<file path="config.mk">
export PLATFORM = ihp-sg13g2
export DESIGN_NAME = rf_dump_reader
export DESIGN_NICKNAME = d
export VERILOG_FILES = /design/src/rtl/rf_dump_reader_pkg.sv /design/src/rtl/rf_dump_reader.sv
export SDC_FILE = /design/constraint.sdc
export NUM_CORES = 1
export LEC_CHECK = 0
export ABC_CLOCK_PERIOD_IN_PS = 1300
export BUFFER_PORTS_ARGS = -buffer_cell sg13g2_buf_2
export CORE_UTILIZATION = 40
export DETAILED_ROUTE_END_ITERATION = 7
export PLACE_DENSITY = 0.67
export SLEW_MARGIN = 20
export SYNTH_ARGS = -nofsm -noshare
export SYNTH_HDL_FRONTEND = slang
export SYNTH_SLANG_ARGS = --single-unit
</file>
<file path="constraint.sdc">
create_clock -name clk -period 1.3 [get_ports clk]
set_clock_uncertainty 0.1 [all_clocks]
set_input_delay 0.195 -clock clk [delete_from_list [all_inputs] [get_ports clk]]
set_output_delay 0.195 -clock clk [all_outputs]
set_load 0.02 [all_outputs]
</file>
<file path="src/rtl/rf_dump_reader_pkg.sv">
// Shared definitions for the register-file dump reader: FSM state encoding
// and the register-file geometry constants that the dump walks over.
package rf_dump_reader_pkg;

    // Register-file geometry: 32 registers addressed by a 5-bit index.
    localparam int NUM_REGS = 32;
    localparam int ADDR_W   = 5;
    localparam int DATA_W   = 32;

    // Dump sequencer states.
    typedef enum logic [1:0] {
        ST_IDLE = 2'd0,
        ST_READ = 2'd1,
        ST_HOLD = 2'd2,
        ST_DONE = 2'd3
    } dump_state_e;

endpackage : rf_dump_reader_pkg

</file>
<file path="src/rtl/rf_dump_reader.sv">
// Register-file dump reader. On a start request it walks the read port of a
// register file from address 0 to NUM_REGS-1 and presents each register as
// one valid/ready record (register number, value, last flag). Each record is
// sampled in its own READ cycle, so the dump is not an atomic snapshot.
// The block only drives a read address; it has no write path.
module rf_dump_reader #(
    parameter int NUM_REGS = rf_dump_reader_pkg::NUM_REGS,
    parameter int ADDR_W   = rf_dump_reader_pkg::ADDR_W,
    parameter int DATA_W   = rf_dump_reader_pkg::DATA_W
) (
    input  logic              clk,
    input  logic              rst,
    input  logic              start,
    output logic [ADDR_W-1:0] rd_addr,
    input  logic [DATA_W-1:0] rd_data,
    output logic              out_valid,
    input  logic              out_ready,
    output logic [ADDR_W-1:0] out_regnum,
    output logic [DATA_W-1:0] out_data,
    output logic              out_last,
    output logic              busy,
    output logic              done
);

    import rf_dump_reader_pkg::*;

    // Highest address the counter may ever reach; it never steps past this.
    localparam logic [ADDR_W-1:0] LAST_ADDR = ADDR_W'(NUM_REGS - 1);

    // FSM state
    dump_state_e       state_r;
    dump_state_e       state_nxt_s;

    // Registered outputs
    logic [ADDR_W-1:0] rd_addr_r;
    logic              out_valid_r;
    logic [ADDR_W-1:0] out_regnum_r;
    logic [DATA_W-1:0] out_data_r;
    logic              out_last_r;
    logic              busy_r;
    logic              done_r;

    // Next values for the registered outputs
    logic [ADDR_W-1:0] rd_addr_nxt_s;
    logic              out_valid_nxt_s;
    logic [ADDR_W-1:0] out_regnum_nxt_s;
    logic [DATA_W-1:0] out_data_nxt_s;
    logic              out_last_nxt_s;
    logic              busy_nxt_s;
    logic              done_nxt_s;

    // Helper conditions
    logic              handshake_s;
    logic              at_last_s;

    // Record accepted by the consumer this cycle; the address counter is at the final register.
    assign handshake_s = out_valid_r & out_ready;
    assign at_last_s   = (rd_addr_r == LAST_ADDR);

    // State register: reset wins over everything, including a same-cycle start.
    always_ff @(posedge clk) begin
        if (rst) begin
            state_r <= ST_IDLE;
        end else begin
            state_r <= state_nxt_s;
        end
    end

    // Next-state logic: start is only honoured in IDLE, so it is ignored while busy and in DONE.
    always_comb begin
        state_nxt_s = state_r;
        case (state_r)
            ST_IDLE: begin
                if (start) begin
                    state_nxt_s = ST_READ;
                end else begin
                    state_nxt_s = ST_IDLE;
                end
            end
            ST_READ: begin
                state_nxt_s = ST_HOLD;
            end
            ST_HOLD: begin
                if (handshake_s) begin
                    if (at_last_s) begin
                        state_nxt_s = ST_DONE;
                    end else begin
                        state_nxt_s = ST_READ;
                    end
                end else begin
                    state_nxt_s = ST_HOLD;
                end
            end
            ST_DONE: begin
                state_nxt_s = ST_IDLE;
            end
            default: begin
                state_nxt_s = ST_IDLE;
            end
        endcase
    end

    // Output logic: computes the next value of every registered output from the current state.
    always_comb begin
        rd_addr_nxt_s    = rd_addr_r;
        out_regnum_nxt_s = out_regnum_r;
        out_data_nxt_s   = out_data_r;
        out_last_nxt_s   = out_last_r;
        // Status flags follow the state being entered so they line up with it.
        out_valid_nxt_s  = (state_nxt_s == ST_HOLD);
        busy_nxt_s       = (state_nxt_s != ST_IDLE);
        done_nxt_s       = (state_nxt_s == ST_DONE);
        case (state_r)
            ST_IDLE: begin
                if (start) begin
                    rd_addr_nxt_s = '0;
                end else begin
                    rd_addr_nxt_s = rd_addr_r;
                end
            end
            ST_READ: begin
                // Capture the register as it is right now; later writes show up in later records only.
                out_regnum_nxt_s = rd_addr_r;
                out_data_nxt_s   = rd_data;
                out_last_nxt_s   = at_last_s;
            end
            ST_HOLD: begin
                if (handshake_s) begin
                    // Last flag must drop together with valid.
                    out_last_nxt_s = 1'b0;
                    if (at_last_s) begin
                        rd_addr_nxt_s = rd_addr_r;
                    end else begin
                        rd_addr_nxt_s = rd_addr_r + ADDR_W'(1);
                    end
                end else begin
                    out_last_nxt_s = out_last_r;
                end
            end
            ST_DONE: begin
                rd_addr_nxt_s = rd_addr_r;
            end
            default: begin
                out_last_nxt_s = 1'b0;
            end
        endcase
    end

    // Output registers: cleared by reset so an aborted dump leaves no record or done pulse behind.
    always_ff @(posedge clk) begin
        if (rst) begin
            rd_addr_r    <= '0;
            out_valid_r  <= 1'b0;
            out_regnum_r <= '0;
            out_data_r   <= '0;
            out_last_r   <= 1'b0;
            busy_r       <= 1'b0;
            done_r       <= 1'b0;
        end else begin
            rd_addr_r    <= rd_addr_nxt_s;
            out_valid_r  <= out_valid_nxt_s;
            out_regnum_r <= out_regnum_nxt_s;
            out_data_r   <= out_data_nxt_s;
            out_last_r   <= out_last_nxt_s;
            busy_r       <= busy_nxt_s;
            done_r       <= done_nxt_s;
        end
    end

    assign rd_addr    = rd_addr_r;
    assign out_valid  = out_valid_r;
    assign out_regnum = out_regnum_r;
    assign out_data   = out_data_r;
    assign out_last   = out_last_r;
    assign busy       = busy_r;
    assign done       = done_r;

endmodule : rf_dump_reader

</file>
Yosys cells after proc, flatten, opt, wreduce, memory -nomap -nowiden
Index checks and enable logic that the tools add are counted.
- equality and inequality tests: 9
- bitwise operators: 1
- muxes and demuxes: 10
- $add $sub $neg: 1
- reduce and logical (&&, ||, !) cells: 6
- operator list (cell ; count):
    two-way mux 5 bit ; 3
    one-hot mux 5 bit (2 select lines) ; 1
    equality test 2 bit, second input constant ; 4
    one-hot mux 2 bit (4 select lines) ; 1
    != test 2 bit, second input constant ; 3
    nonzero test 2 bit ; 3
    adder 5 x 1 -> 5 bit, second input constant ; 1
    equality test 5 bit, second input constant ; 1
    two-way mux 2 bit ; 2
    AND reduction 4 bit ; 1
    equality test 2 x 1 -> 1 bit, second input constant ; 1
    logical NOT 2 bit ; 1
    two-way mux 1 bit ; 2
    one-hot mux 1 bit (2 select lines) ; 1
    AND reduction 2 bit ; 1
    bitwise AND 1 bit ; 1
- word-level logic and storage cells: 35
- register bits: 48
- bits of input ports: 36

Longest topological paths before layout
Gate-level depths: netlist (run 1).
- word-level depth: 5
- gate-level depth with buffers: 5
- mapped depth without buffers: 4

Least setup slack after synthesis (run 1)
No wires, ideal clock.
- path kind: flip-flop to flip-flop
- start: register rd_addr_r[1], in the netlist rd_addr[1]
- end: register rd_addr_r[0], in the netlist rd_addr[0]
- stages on the path, launching flop included: 5
- required time: 1.073 ns
- buffers on the path: 0
- setup time: 0.127 ns
- slack: 0.339 ns
- arrival time: 0.734 ns
- cell sequence: dfrbpq_1 nand3_1 nor2_2 o21ai_1 o21ai_1
- longest elaborated chain between the ends: 3
- ends and longest elaborated chain (element ; RTL line ; text):
    from (decl) ; rf_dump_reader.sv:35 ; logic [ADDR_W-1:0] rd_addr_r;
    from (signal assigned) ; rf_dump_reader.sv:160 ; rd_addr_r <= rd_addr_nxt_s;
    equality test 5 bit ; rf_dump_reader.sv:58 ; assign at_last_s = (rd_addr_r == LAST_ADDR);
    != test 2 bit (no line) ; -- ;
    AND reduction 4 bit (no line) ; -- ;
Every way passes these cells.
A chain may end at the register's enable or synchronous reset.

Worst setup path after layout (run 1)
- start: register state_r[1]
- end: register out_data_r[26], in the netlist out_data[26]
- longest elaborated chain between the ends: 1
- ends and longest elaborated chain (element ; RTL line ; text):
    from (decl) ; rf_dump_reader.sv:31 ; dump_state_e state_r;
    from (signal assigned) ; rf_dump_reader.sv:65 ; state_r <= state_nxt_s;
    equality test 2 x 1 -> 1 bit ; rf_dump_reader.sv:113 ; case (state_r)
    to (signal assigned) ; rf_dump_reader.sv:163 ; out_data_r <= out_data_nxt_s;
    to (decl) ; rf_dump_reader.sv:38 ; logic [DATA_W-1:0] out_data_r;
Every way passes these cells.

==> metrics.md, run 1 <==
| Metric | Value |
|---|---|
| Status | `finished clean` |
| Pre-CTS setup slack | `0.1326 ns` |
| Ant. Diodes | `0` |
| Postcts setup bufs | `0` |
| WL/cell | `~21 um` |
| Vias per cell | `4.929` |
| Boundary Pins | `82` |
| # clock sinks | `48` |
| Maxcap violations | `0` |
| Chip height | `132.8 um` |
| Largest net degree at the start of global routing | `9` |
| Slew headroom | `91.21%` |
| Vias in the first global route | `about 1900` |
| TritonCTS buffer count | `9` |
| Row Count | `25` |
| Iter 0 DRT Violations | `113` |
| Hold wc startpoint | `rd_data[20]` |
| Post-route clock period utilization | `between 80% and 90%` |
| Synth top area share | `about three fifths` |
| DR pass1 iterations | `4` |
| CP Class | `register to register` |
| Syn_area_per_cell | `between 15 and 20 um2` |
| Fin. Hold Viols | `0` |
| Power Dens Cells | `568.2 nW/um2` |
| CP required | `1.30 ns` |
| Skew-Pair Late Insertion Delay | `0.23 ns` |
| Post_cts resized | `0` |
| Area growth from synthesis to layout | `33.14%` |
| Synth area leader | `dfrbpq_1` |
| # fillers | `526` |
| Yosys Warn Count | `1` |
| Routed Metal4 length | `63 um` |
| Initial Util | `between 40% and 50%` |
| Crit path capture type | `register` |
| Worst r2r src | `state_r[1]$_SDFF_PP0_` |
| Hold depth | `3` |
| Worst slew pin tran | `0.2205 ns` |
| Setup slack after layout | `0.1327 ns` |
| Synth top area cells | `dfrbpq_1 61%, nand2_1 15%, a21oi_1 11%, o21ai_1 1.7%, buf_1 1.5%` |
| Core Box Area | `9208 um2` |
| WL Metal3 | `3.188 mm` |
| Root buffer cell | `buf_4` |
| Hold endpoint | `out_data[20]$_SDFFE_PP0P_` |
| IO Port Bufs | `81` |
| Hold Buf Count CTS | `0` |
| Peak Freq | `856.7 MHz` |
| Via count | `1809` |
| Post-synthesis sequential area ratio | `61.45%` |
| Crit path max fanout | `8` |
| Period minus WS final | `1.167 ns` |
| Worst Path Arrival | `about 1.2 ns` |
| Worst reg-to-reg path cell count | `5` |
| Final WL | `~7.8 mm` |
| Reg2Reg Setup Slack | `about 0.13 ns` |
| Crit path launch type | `register` |
| Layout net count | `405` |
| Share of cells above drive strength 1 | `27.25%` |
| Final Max Slew Viols | `0` |
| Yosys reg bits | `48` |
| Metal2 Routed Length | `4.544 mm` |
| CTS tree | `built` |
| RSZ-0062 raised after global routing | `false` |
| Die ar. | `17640 um2` |
| First-pass GRT wire length | `12.06 mm` |
| Initial antenna violation count | `0` |
| TNS Setup | `0 ns` |
| VDD IR max | `4292 uV` |
| Clk slew on worst S/H paths | `around 0.050 ns` |
| Dpl hpwl | `roughly 6.4 mm` |
| Capturing point of the worst reg2reg path | `out_data[26]$_SDFFE_PP0P_` |
| CTS HTree Levels | `3` |
| Most frequent cells in the layout | `83 x buf_2, 78 x nand2_1, 48 x dfrbpq_1, 48 x tiehi, 47 x a21oi_1` |
| GR Util All Layers | `6.190%` |
| DRT antenna net count | `0` |
| Most common cell after layout, fill and taps aside | `buf_2` |
| Worst Hold Class | `input port to register` |
| Gpl congestion | `approximately 0.50` |
| Residual overflow from global routing | `0` |
| Maximum clock path buffer count | `2` |
| Max-fanout violation count | `0` |
| Remaining DRCs | `0` |
| Final Setup Violations | `0` |
| Synth Cell Area | `around 3800 um2` |
| Tap cells | `0` |
| Synth cell types | `24` |
| LEAKAGE | `about 280 nW` |
| Die X | `132.8 um` |
| Mapped Cells | `222` |
[cells in the mapped netlist]
| cell type | instances |
|---|---|
| nand2_1 | 78 |
| dfrbpq_1 | 48 |
| a21oi_1 | 47 |
| buf_1 | 8 |
| o21ai_1 | 7 |
| nor2_1 | 5 |
| nor3_1 | 4 |
| nand2b_1 | 3 |
| nand3_1 | 3 |
| buf_4 | 2 |
| buf_8 | 2 |
| inv_1 | 2 |
| nor2b_2 | 2 |
| and2_1 | 1 |
| and3_1 | 1 |
| buf_2 | 1 |
| nand2_2 | 1 |
| nand2b_2 | 1 |
| nand4_1 | 1 |
| nor2_2 | 1 |
| nor2b_1 | 1 |
| or3_1 | 1 |
| or4_1 | 1 |
| tiehi | 1 |
[flip-flops by register name, summed over array words and instances, names as in the netlist]
name	count
busy	1
done	1
out_data	32
out_last	1
out_regnum	5
out_valid	1
rd_addr	5
state_r	2
[worst max path at each step]
| stage | from | endpoint | slack [ns] |
|---|---|---|---|
| floorplan | rd_addr[1]$_SDFFE_PP0P_ | rd_addr[0]$_SDFFE_PP0P_ | 0.34 |
| global placement | state_r[1]$_SDFF_PP0_ | out_data[16]$_SDFFE_PP0P_ | 0.20 |
| detailed placement | state_r[1]$_SDFF_PP0_ | out_data[19]$_SDFFE_PP0P_ | 0.13 |
| CTS | state_r[1]$_SDFF_PP0_ | out_data[19]$_SDFFE_PP0P_ | 0.12 |
| global route | state_r[1]$_SDFF_PP0_ | out_data[26]$_SDFFE_PP0P_ | 0.02 |
| finish | state_r[1]$_SDFF_PP0_ | out_data[26]$_SDFFE_PP0P_ | 0.13 |
[layer usage]
metal | part of all wire (%) | vias to the layer above | GRT usage, %
Metal1 | - | 1011 | -
Metal4 | 0.81 | 0 | 0
Metal3 | 41 | 17 | 8.983
Metal5 | 0 | - | 0
Metal2 | 58 | 781 | 16.74
[power breakdown]
group | internal, mW | total (mW) | switching, mW
Sequential | 2.07 | 2.09 | 0.0197
Combinational | 0.106 | 0.256 | 0.149
Clock | 0.254 | 0.554 | 0.299
Total | 2.43 | 2.89 | 0.468
[stage by stage]
step                      instance area (um2)  hold slack, ns  power, mW  util [%]  std cells
after floorplan                          4168          0.1968      2.250         -        269
after global placement                   4964          0.1852      2.364     53.91        358
after detailed placement                 4964          0.1899      2.369     53.91        358
after CTS                                5095         0.02568      2.924     55.33        367
after global routing                     5095        0.007130      3.006     55.33        367
final                                    5095         0.03328      2.895     55.33        367
[area by class of cell]
type                    count  area [um2]  share of cell area [%]
flip-flops and latches     48        2351                   46.15
multi-input cells         158        1314                   25.78
repair buffers            102       939.9                   18.45
tie cells                  48       348.4                   6.838
clock buffers               9       130.6                   2.564
inverters                   2       10.89                  0.2137
[cell families after synthesis]
family	synth area share (%)
AOI/OAI and AO/OA	12.80
buffers and inverters	4.030
DFF	61.45
other	0.1897
and+or+nand+nor	21.53
[worst max-delay path: stages (launching register included)]
cell and delay [ns]:
dfrbpq_1 0.24, nand2b_1 0.20, buf_1 0.14, buf_1 0.18
nand2_1 0.10, a21oi_1 0.09
Power figures use the tool's default switching activity.
==> inputs of run 2 (changes only) <==
--- a/config.mk
+++ b/config.mk
@@ -5,6 +5,7 @@
 export SDC_FILE = /design/constraint.sdc
 export NUM_CORES = 1
 export LEC_CHECK = 0
+export ABC_AREA = 1
 export ABC_CLOCK_PERIOD_IN_PS = 1300
 export BUFFER_PORTS_ARGS = -buffer_cell sg13g2_buf_2
 export CORE_UTILIZATION = 40
==> metrics.md, run 2 <==
| Metric | Value |
|---|---|
| Status | `finished clean` |
| WL/cell | `20.57 um` |
| Synth cell count leaders | `48 x dfrbpq_1, 45 x inv_1, 44 x a21oi_1` |
| # fillers | `518` |
| Post-route clock period utilization | `between 80% and 90%` |
| Gpl congestion | `slightly above 0.5` |
| CTS tree | `built` |
| CP Class | `register to register` |
| Synth area leader | `dfrbpq_1` |
| Mapped Cells | `228` |
| Root buffer cell | `buf_4` |
| Final Max Slew Viols | `0` |
| Final WL | `7.694 mm` |
| Fin. Hold Viols | `0` |
| TritonCTS buffer count | `9` |
| Vias per cell | `4.698` |
| Most frequent cells in the layout | `85 x buf_2, 48 x dfrbpq_1, 48 x tiehi` |
| GR Util All Layers | `6.200%` |
| Top_reg_cell synth | `dfrbpq_1` |
| Share of cells above drive strength 1 | `between 30% and 40%` |
| Ant. Diodes | `0` |
| Initial antenna violation count | `0` |
| Max reg flops | `32` |
| Boundary Pins | `82` |
| First-pass GRT wire length | `11.84 mm` |
| CP required | `about 1.3 ns` |
| Maxcap violations | `0` |
| Synth cell types | `19` |
| Synth top area cells | `dfrbpq_1 61%, a21oi_1 10%, o21ai_1 8.7%, inv_1 6.4%, nand3_1 1.9%` |
| Max-fanout violation count | `0` |
| Iter 0 DRT Violations | `146` |
| Die ar. | `17730 um2` |
| Peak Freq | `about 910 MHz` |
| Worst Hold Class | `input port to register` |
| LEAKAGE | `279.6 nW` |
| Row Count | `25` |
| Largest net degree at the start of global routing | `9` |
| Vias in the first global route | `1866` |
| IO Port Bufs | `81` |
| # clock sinks | `48` |
| Slew headroom | `88.62%` |
| Worst Path Arrival | `1.10 ns` |
| Skew-Pair Late Insertion Delay | `0.23 ns` |
| DR pass1 iterations | `3` |
| Crit path launch type | `register` |
| DRT antenna net count | `0` |
| Critical Path Most Common Cell | `buf_2` |
| Clk slew on worst S/H paths | `about 0.050 ns` |
| Power Dens Cells | `~600 nW/um2` |
| Crit-path max cell delay | `approximately 0.19 ns` |
| Highest-delay cell along the critical path | `dfrbpq_1` |
| Period minus WS final | `1.099 ns` |
| Remaining DRCs | `0` |
| Hold WS | `approximately 0.024 ns` |
| Yosys Warn Count | `1` |
| Critical path, cell by cell | `inv_1, nor2_2, buf_2, buf_2, o21ai_1, a21oi_1` |
| CTS HTree Levels | `3` |
| RSZ-0062 raised after global routing | `false` |
| Layout net count | `412` |
| Most common cell after layout, fill and taps aside | `buf_2` |
| Crit path max fanout | `8` |
| Dpl hpwl | `6.240 mm` |
| Synth top area share | `approximately 60%` |
| Worst slew pin tran | `0.2853 ns` |
| VDD IR max | `5759 uV` |
| Core Box Area | `9208 um2` |
| Final Setup Violations | `0` |
| Die X | `133.2 um` |
| Residual overflow from global routing | `0` |
| Chip height | `133.2 um` |
| Tap cells | `0` |
| Top-count cell post-synth | `dfrbpq_1` |
| Via count | `1757` |
| Post-synthesis sequential area ratio | `roughly three fifths` |
| Syn_area_per_cell | `16.90 um2` |
| TNS Setup | `0 ns` |
| Synth Cell Area | `3854 um2` |
| Crit path capture type | `register` |
| Yosys reg bits | `48` |
| Area growth from synthesis to layout | `34.23%` |
| Initial Util | `41.85%` |
| Maximum clock path buffer count | `2` |
| Post_cts resized | `0` |
[run 2: area by class of cell]
| cell class | instances | area (um2) | area share [%] |
|---|---|---|---|
| tie cells | 48 | 348.4 | 6.734 |
| repair buffers | 103 | 1002 | 19.36 |
| flip-flops and latches | 48 | 2351 | 45.46 |
| clock buffers | 9 | 130.6 | 2.525 |
| inverters | 48 | 266.7 | 5.156 |
| multi-input cells | 118 | 1074 | 20.76 |
[run 2: logic make-up after synthesis]
| logic type | share of synthesized area (%) |
|---|---|
| buf+inv | 10.92 |
| other cells | 0.1883 |
| compound gates | 19.07 |
| simple gates | 8.804 |
| flops | 61.02 |
[run 2: repair_timing]
action,in CTS,in global routing
endpoints found under the hold margin,0,2
hold buffers,0,2
setup buffers,0,0
[run 2: report_power, final]
part,switching [mW],total (mW),internal [mW]
sequential,0.0326,2.15,2.12
clock,0.315,0.570,0.255
combinational,0.199,0.340,0.141
[run 2: worst paths after layout]
| check | start | endpoint | slack [ns] | cells after the start |
|---|---|---|---|---|
| hold / removal | rd_data[4] | out_data[4]$_SDFFE_PP0P_ | 0.02 | 3 |
| setup / recovery | state_r[0]$_SDFF_PP0_ | out_data[11]$_SDFFE_PP0P_ | 0.20 | 6 |
| setup reg to reg | state_r[0]$_SDFF_PP0_ | out_data[11]$_SDFFE_PP0P_ | 0.20 | 6 |
| hold reg to reg | out_data[6]$_SDFFE_PP0P_ | out_data[6]$_SDFFE_PP0P_ | 0.23 | 2 |
[run 2: metrics by stage]
stage                     total power [mW]  utilization [%]  setup WS (ns)  area (um2)  instances
after detailed placement             2.517            54.40         0.1933        5010        363
after global placement               2.509            54.40         0.2443        5010        363
after floorplan                      2.361                -         0.3233        4195        275
final                                3.061            56.18         0.2008        5173        374
after global routing                 3.181            56.18        0.09214        5173        374
after CTS                            3.080            55.82         0.1772        5140        372
[run 2: worst max-delay path: cells and delay by family, from the launching register on]
family / cells / cell delay [ns]
AO/OA/AOI/OAI: 2 / 0.15
AND/OR/NAND/NOR: 1 / 0.17
flip-flops: 1 / 0.19
buffers and inverters: 3 / 0.36
[run 2: routing by layer]
layer	GRT usage, %	routed length (um)	vias up
Metal1	-	-	1019
Metal2	16.37	4553	731
Metal3	9.294	3104	7
Metal4	0	35	0
Metal5	0	0	-
==> inputs of run 3 (changes only) <==
--- a/config.mk
+++ b/config.mk
@@ -6,7 +6,7 @@
 export NUM_CORES = 1
 export LEC_CHECK = 0
 export ABC_AREA = 1
-export ABC_CLOCK_PERIOD_IN_PS = 1300
+export ABC_CLOCK_PERIOD_IN_PS = 1100
 export BUFFER_PORTS_ARGS = -buffer_cell sg13g2_buf_2
 export CORE_UTILIZATION = 40
 export DETAILED_ROUTE_END_ITERATION = 7
==> constraint.sdc (replaced) <==
create_clock -name clk -period 1.1 [get_ports clk]
set_clock_uncertainty 0.1 [all_clocks]
set_input_delay 0.165 -clock clk [delete_from_list [all_inputs] [get_ports clk]]
set_output_delay 0.165 -clock clk [all_outputs]
set_load 0.02 [all_outputs]
==> metrics.md, run 3 (synthesis gave the netlist of run 2 again) <==
| Metric | Value |
|---|---|
| # clock sinks | `48` |
| Status | `finished clean` |
| Core Box Area | `9208 um2` |
| Final std cells w/o fill | `412` |
| TritonCTS buffer count | `9` |
| Residual overflow from global routing | `0` |
| Maximum clock path buffer count | `2` |
| Slew headroom | `91.25%` |
| Hold WS | `0.1561 ns` |
| Peak Freq | `~1000 MHz` |
| Largest net degree at the start of global routing | `9` |
| Hold wc startpoint | `rst` |
| Finished Cell Area | `approximately 5700 um2` |
| Fin. Hold Viols | `0` |
| Iter 0 DRT Violations | `between 100 and 150` |
| Final Setup Violations | `0` |
| Worst reg-to-reg path cell count | `6` |
| Most frequent cells in the layout | `90 x buf_2, 48 x dfrbpq_1, 48 x tiehi` |
| CTS HTree Levels | `3` |
| Layout net count | `450` |
| CP Class | `register to register` |
| Period minus WS final | `1.003 ns` |
| Area growth from synthesis to layout | `47.36%` |
| Initial antenna violation count | `0` |
| Most common cell after layout, fill and taps aside | `buf_2` |
| Ant. Diodes | `0` |
| Worst Path Arrival | `1.01 ns` |
| Tap cells | `0` |
| Maxcap violations | `0` |
| IO Port Bufs | `just over 80` |
| Post-route clock period utilization | `between 90% and 100%` |
| Skew-Pair Late Insertion Delay | `between 0.2 and 0.25 ns` |
| Root buffer cell | `buf_4` |
| Total chip power | `around 3.7 mW` |
| # fillers | `483` |
| Clk slew on worst S/H paths | `0.05 ns` |
| Multi-input combinational cell area | `1074 um2` |
| Worst slew pin tran | `between 0.2 and 0.25 ns` |
| Die ar. | `about 18000 um2` |
| Power Dens Cells | `647.9 nW/um2` |
| CTS tree | `built` |
| Row Count | `25` |
| Worst setup path end | `out_data[0]$_SDFFE_PP0P_` |
| Register Area | `2351 um2` |
| Crit path capture type | `register` |
| Final WL | `about 8.6 mm` |
| Initial Util | `41.85%` |
| Metal2 Routed Length | `5.178 mm` |
| Die X | `133.2 um` |
| DP Cell Count | `371` |
| Setup slack after layout | `0.09680 ns` |
| Max reg flops | `32` |
| Share of cells above drive strength 1 | `between 20% and 30%` |
| Gpl congestion | `0.5147` |
| Chip height | `133.2 um` |
| Reg2Reg Setup Slack | `0.1 ns` |
| First-pass GRT wire length | `about 13 mm` |
| Area post-placement | `5024 um2` |
| DR pass1 iterations | `4` |
| GR Util All Layers | `6.764%` |
| VDD IR max | `6427 uV` |
| LEAKAGE | `257.4 nW` |
| Pre-CTS setup slack | `roughly 0.095 ns` |
| Vias in the first global route | `between 1500 and 2000` |
| Crit path max fanout | `8` |
| Worst Hold Class | `input port to register` |
| Routed Metal4 length | `around 270 um` |
| DRT antenna net count | `0` |
| WL/cell | `around 21 um` |
| Remaining DRCs | `0` |
| Dpl hpwl | `6.227 mm` |
| Boundary Pins | `between 80 and 90` |
| CP required | `between 1 and 1.5 ns` |
| Crit path launch type | `register` |
| Capturing point of the worst reg2reg path | `out_data[0]$_SDFFE_PP0P_` |
| WL Metal3 | `3.121 mm` |
| Final Max Slew Viols | `0` |
| Vias per cell | `approximately 4.7` |
| Worst r2r src | `state_r[0]$_SDFF_PP0_` |
| RSZ-0062 raised after global routing | `true` |
| Max-fanout violation count | `0` |
| Hold depth | `3` |
| Via count | `around 2000` |
| Crit path launch | `state_r[0]$_SDFF_PP0_` |
==> run 3: cell types whose count changed in the layout (fill, tap and decap cells not counted) <==
cell,change
buf_8,-4
dlygate4sd3_1,+30
buf_2,+5
buf_1,+5
buf_4,+2
==> run 3: area by class of cell <==
class / instances / share of cell area, %
timing repair buffer: 141 / 26.55
tie: 48 / 6.134
clock buffer: 9 / 2.300
sequential: 48 / 41.41
inverter: 48 / 4.696
multi-input combinational: 118 / 18.91
==> run 3: repair_timing <==
action                                 CTS  global route
hold buffers                            31             1
endpoints found under the hold margin   31             1
setup buffers                            0             0
resized for setup                        0             1
setup endpoints to repair                0             3
==> run 3: where the power goes <==
group          switching [mW]  total [mW]  internal (mW)
combinational           0.248       0.467          0.219
clock                   0.370       0.671          0.301
sequential             0.0378        2.54           2.50
==> run 3: worst min path at each step <==
stage / end / slack [ns]
floorplan: rd_addr[1]$_SDFFE_PP0P_ / 0.12
global route: rd_addr[3]$_SDFFE_PP0P_ / 0.16
finish: rd_addr[3]$_SDFFE_PP0P_ / 0.16
detailed placement: out_data[4]$_SDFFE_PP0P_ / 0.22
CTS: out_data[0]$_SDFFE_PP0P_ / 0.0005
global placement: out_regnum[2]$_SDFFE_PP0P_ / 0.21
==> run 3: worst max-delay path, cell delays in order (launching register included) <==
cell and delay, ns:
dfrbpq_1 0.20, inv_1 0.06, nor2_2 0.10, buf_2 0.14, buf_2 0.14, o21ai_1 0.08, a21oi_1 0.07
==> run 3: through the flow <==
step | utilization (%) | TNS [ns]
after global placement | 54.56 | 0
after floorplan | - | 0
after global routing | 61.67 | -0.01659
after CTS | 61.48 | 0
final | 61.67 | 0
after detailed placement | 54.56 | 0
==> run 3: per-layer routing <==
| layer | vias to the layer above | part of all wire, % | track usage [%] |
|---|---|---|---|
| Metal1 | 1096 | - | - |
| Metal2 | 817 | 60 | 19.19 |
| Metal3 | 35 | 36 | 8.992 |
| Metal4 | 0 | 3.1 | 0.1860 |
| Metal5 | - | 0 | 0 |
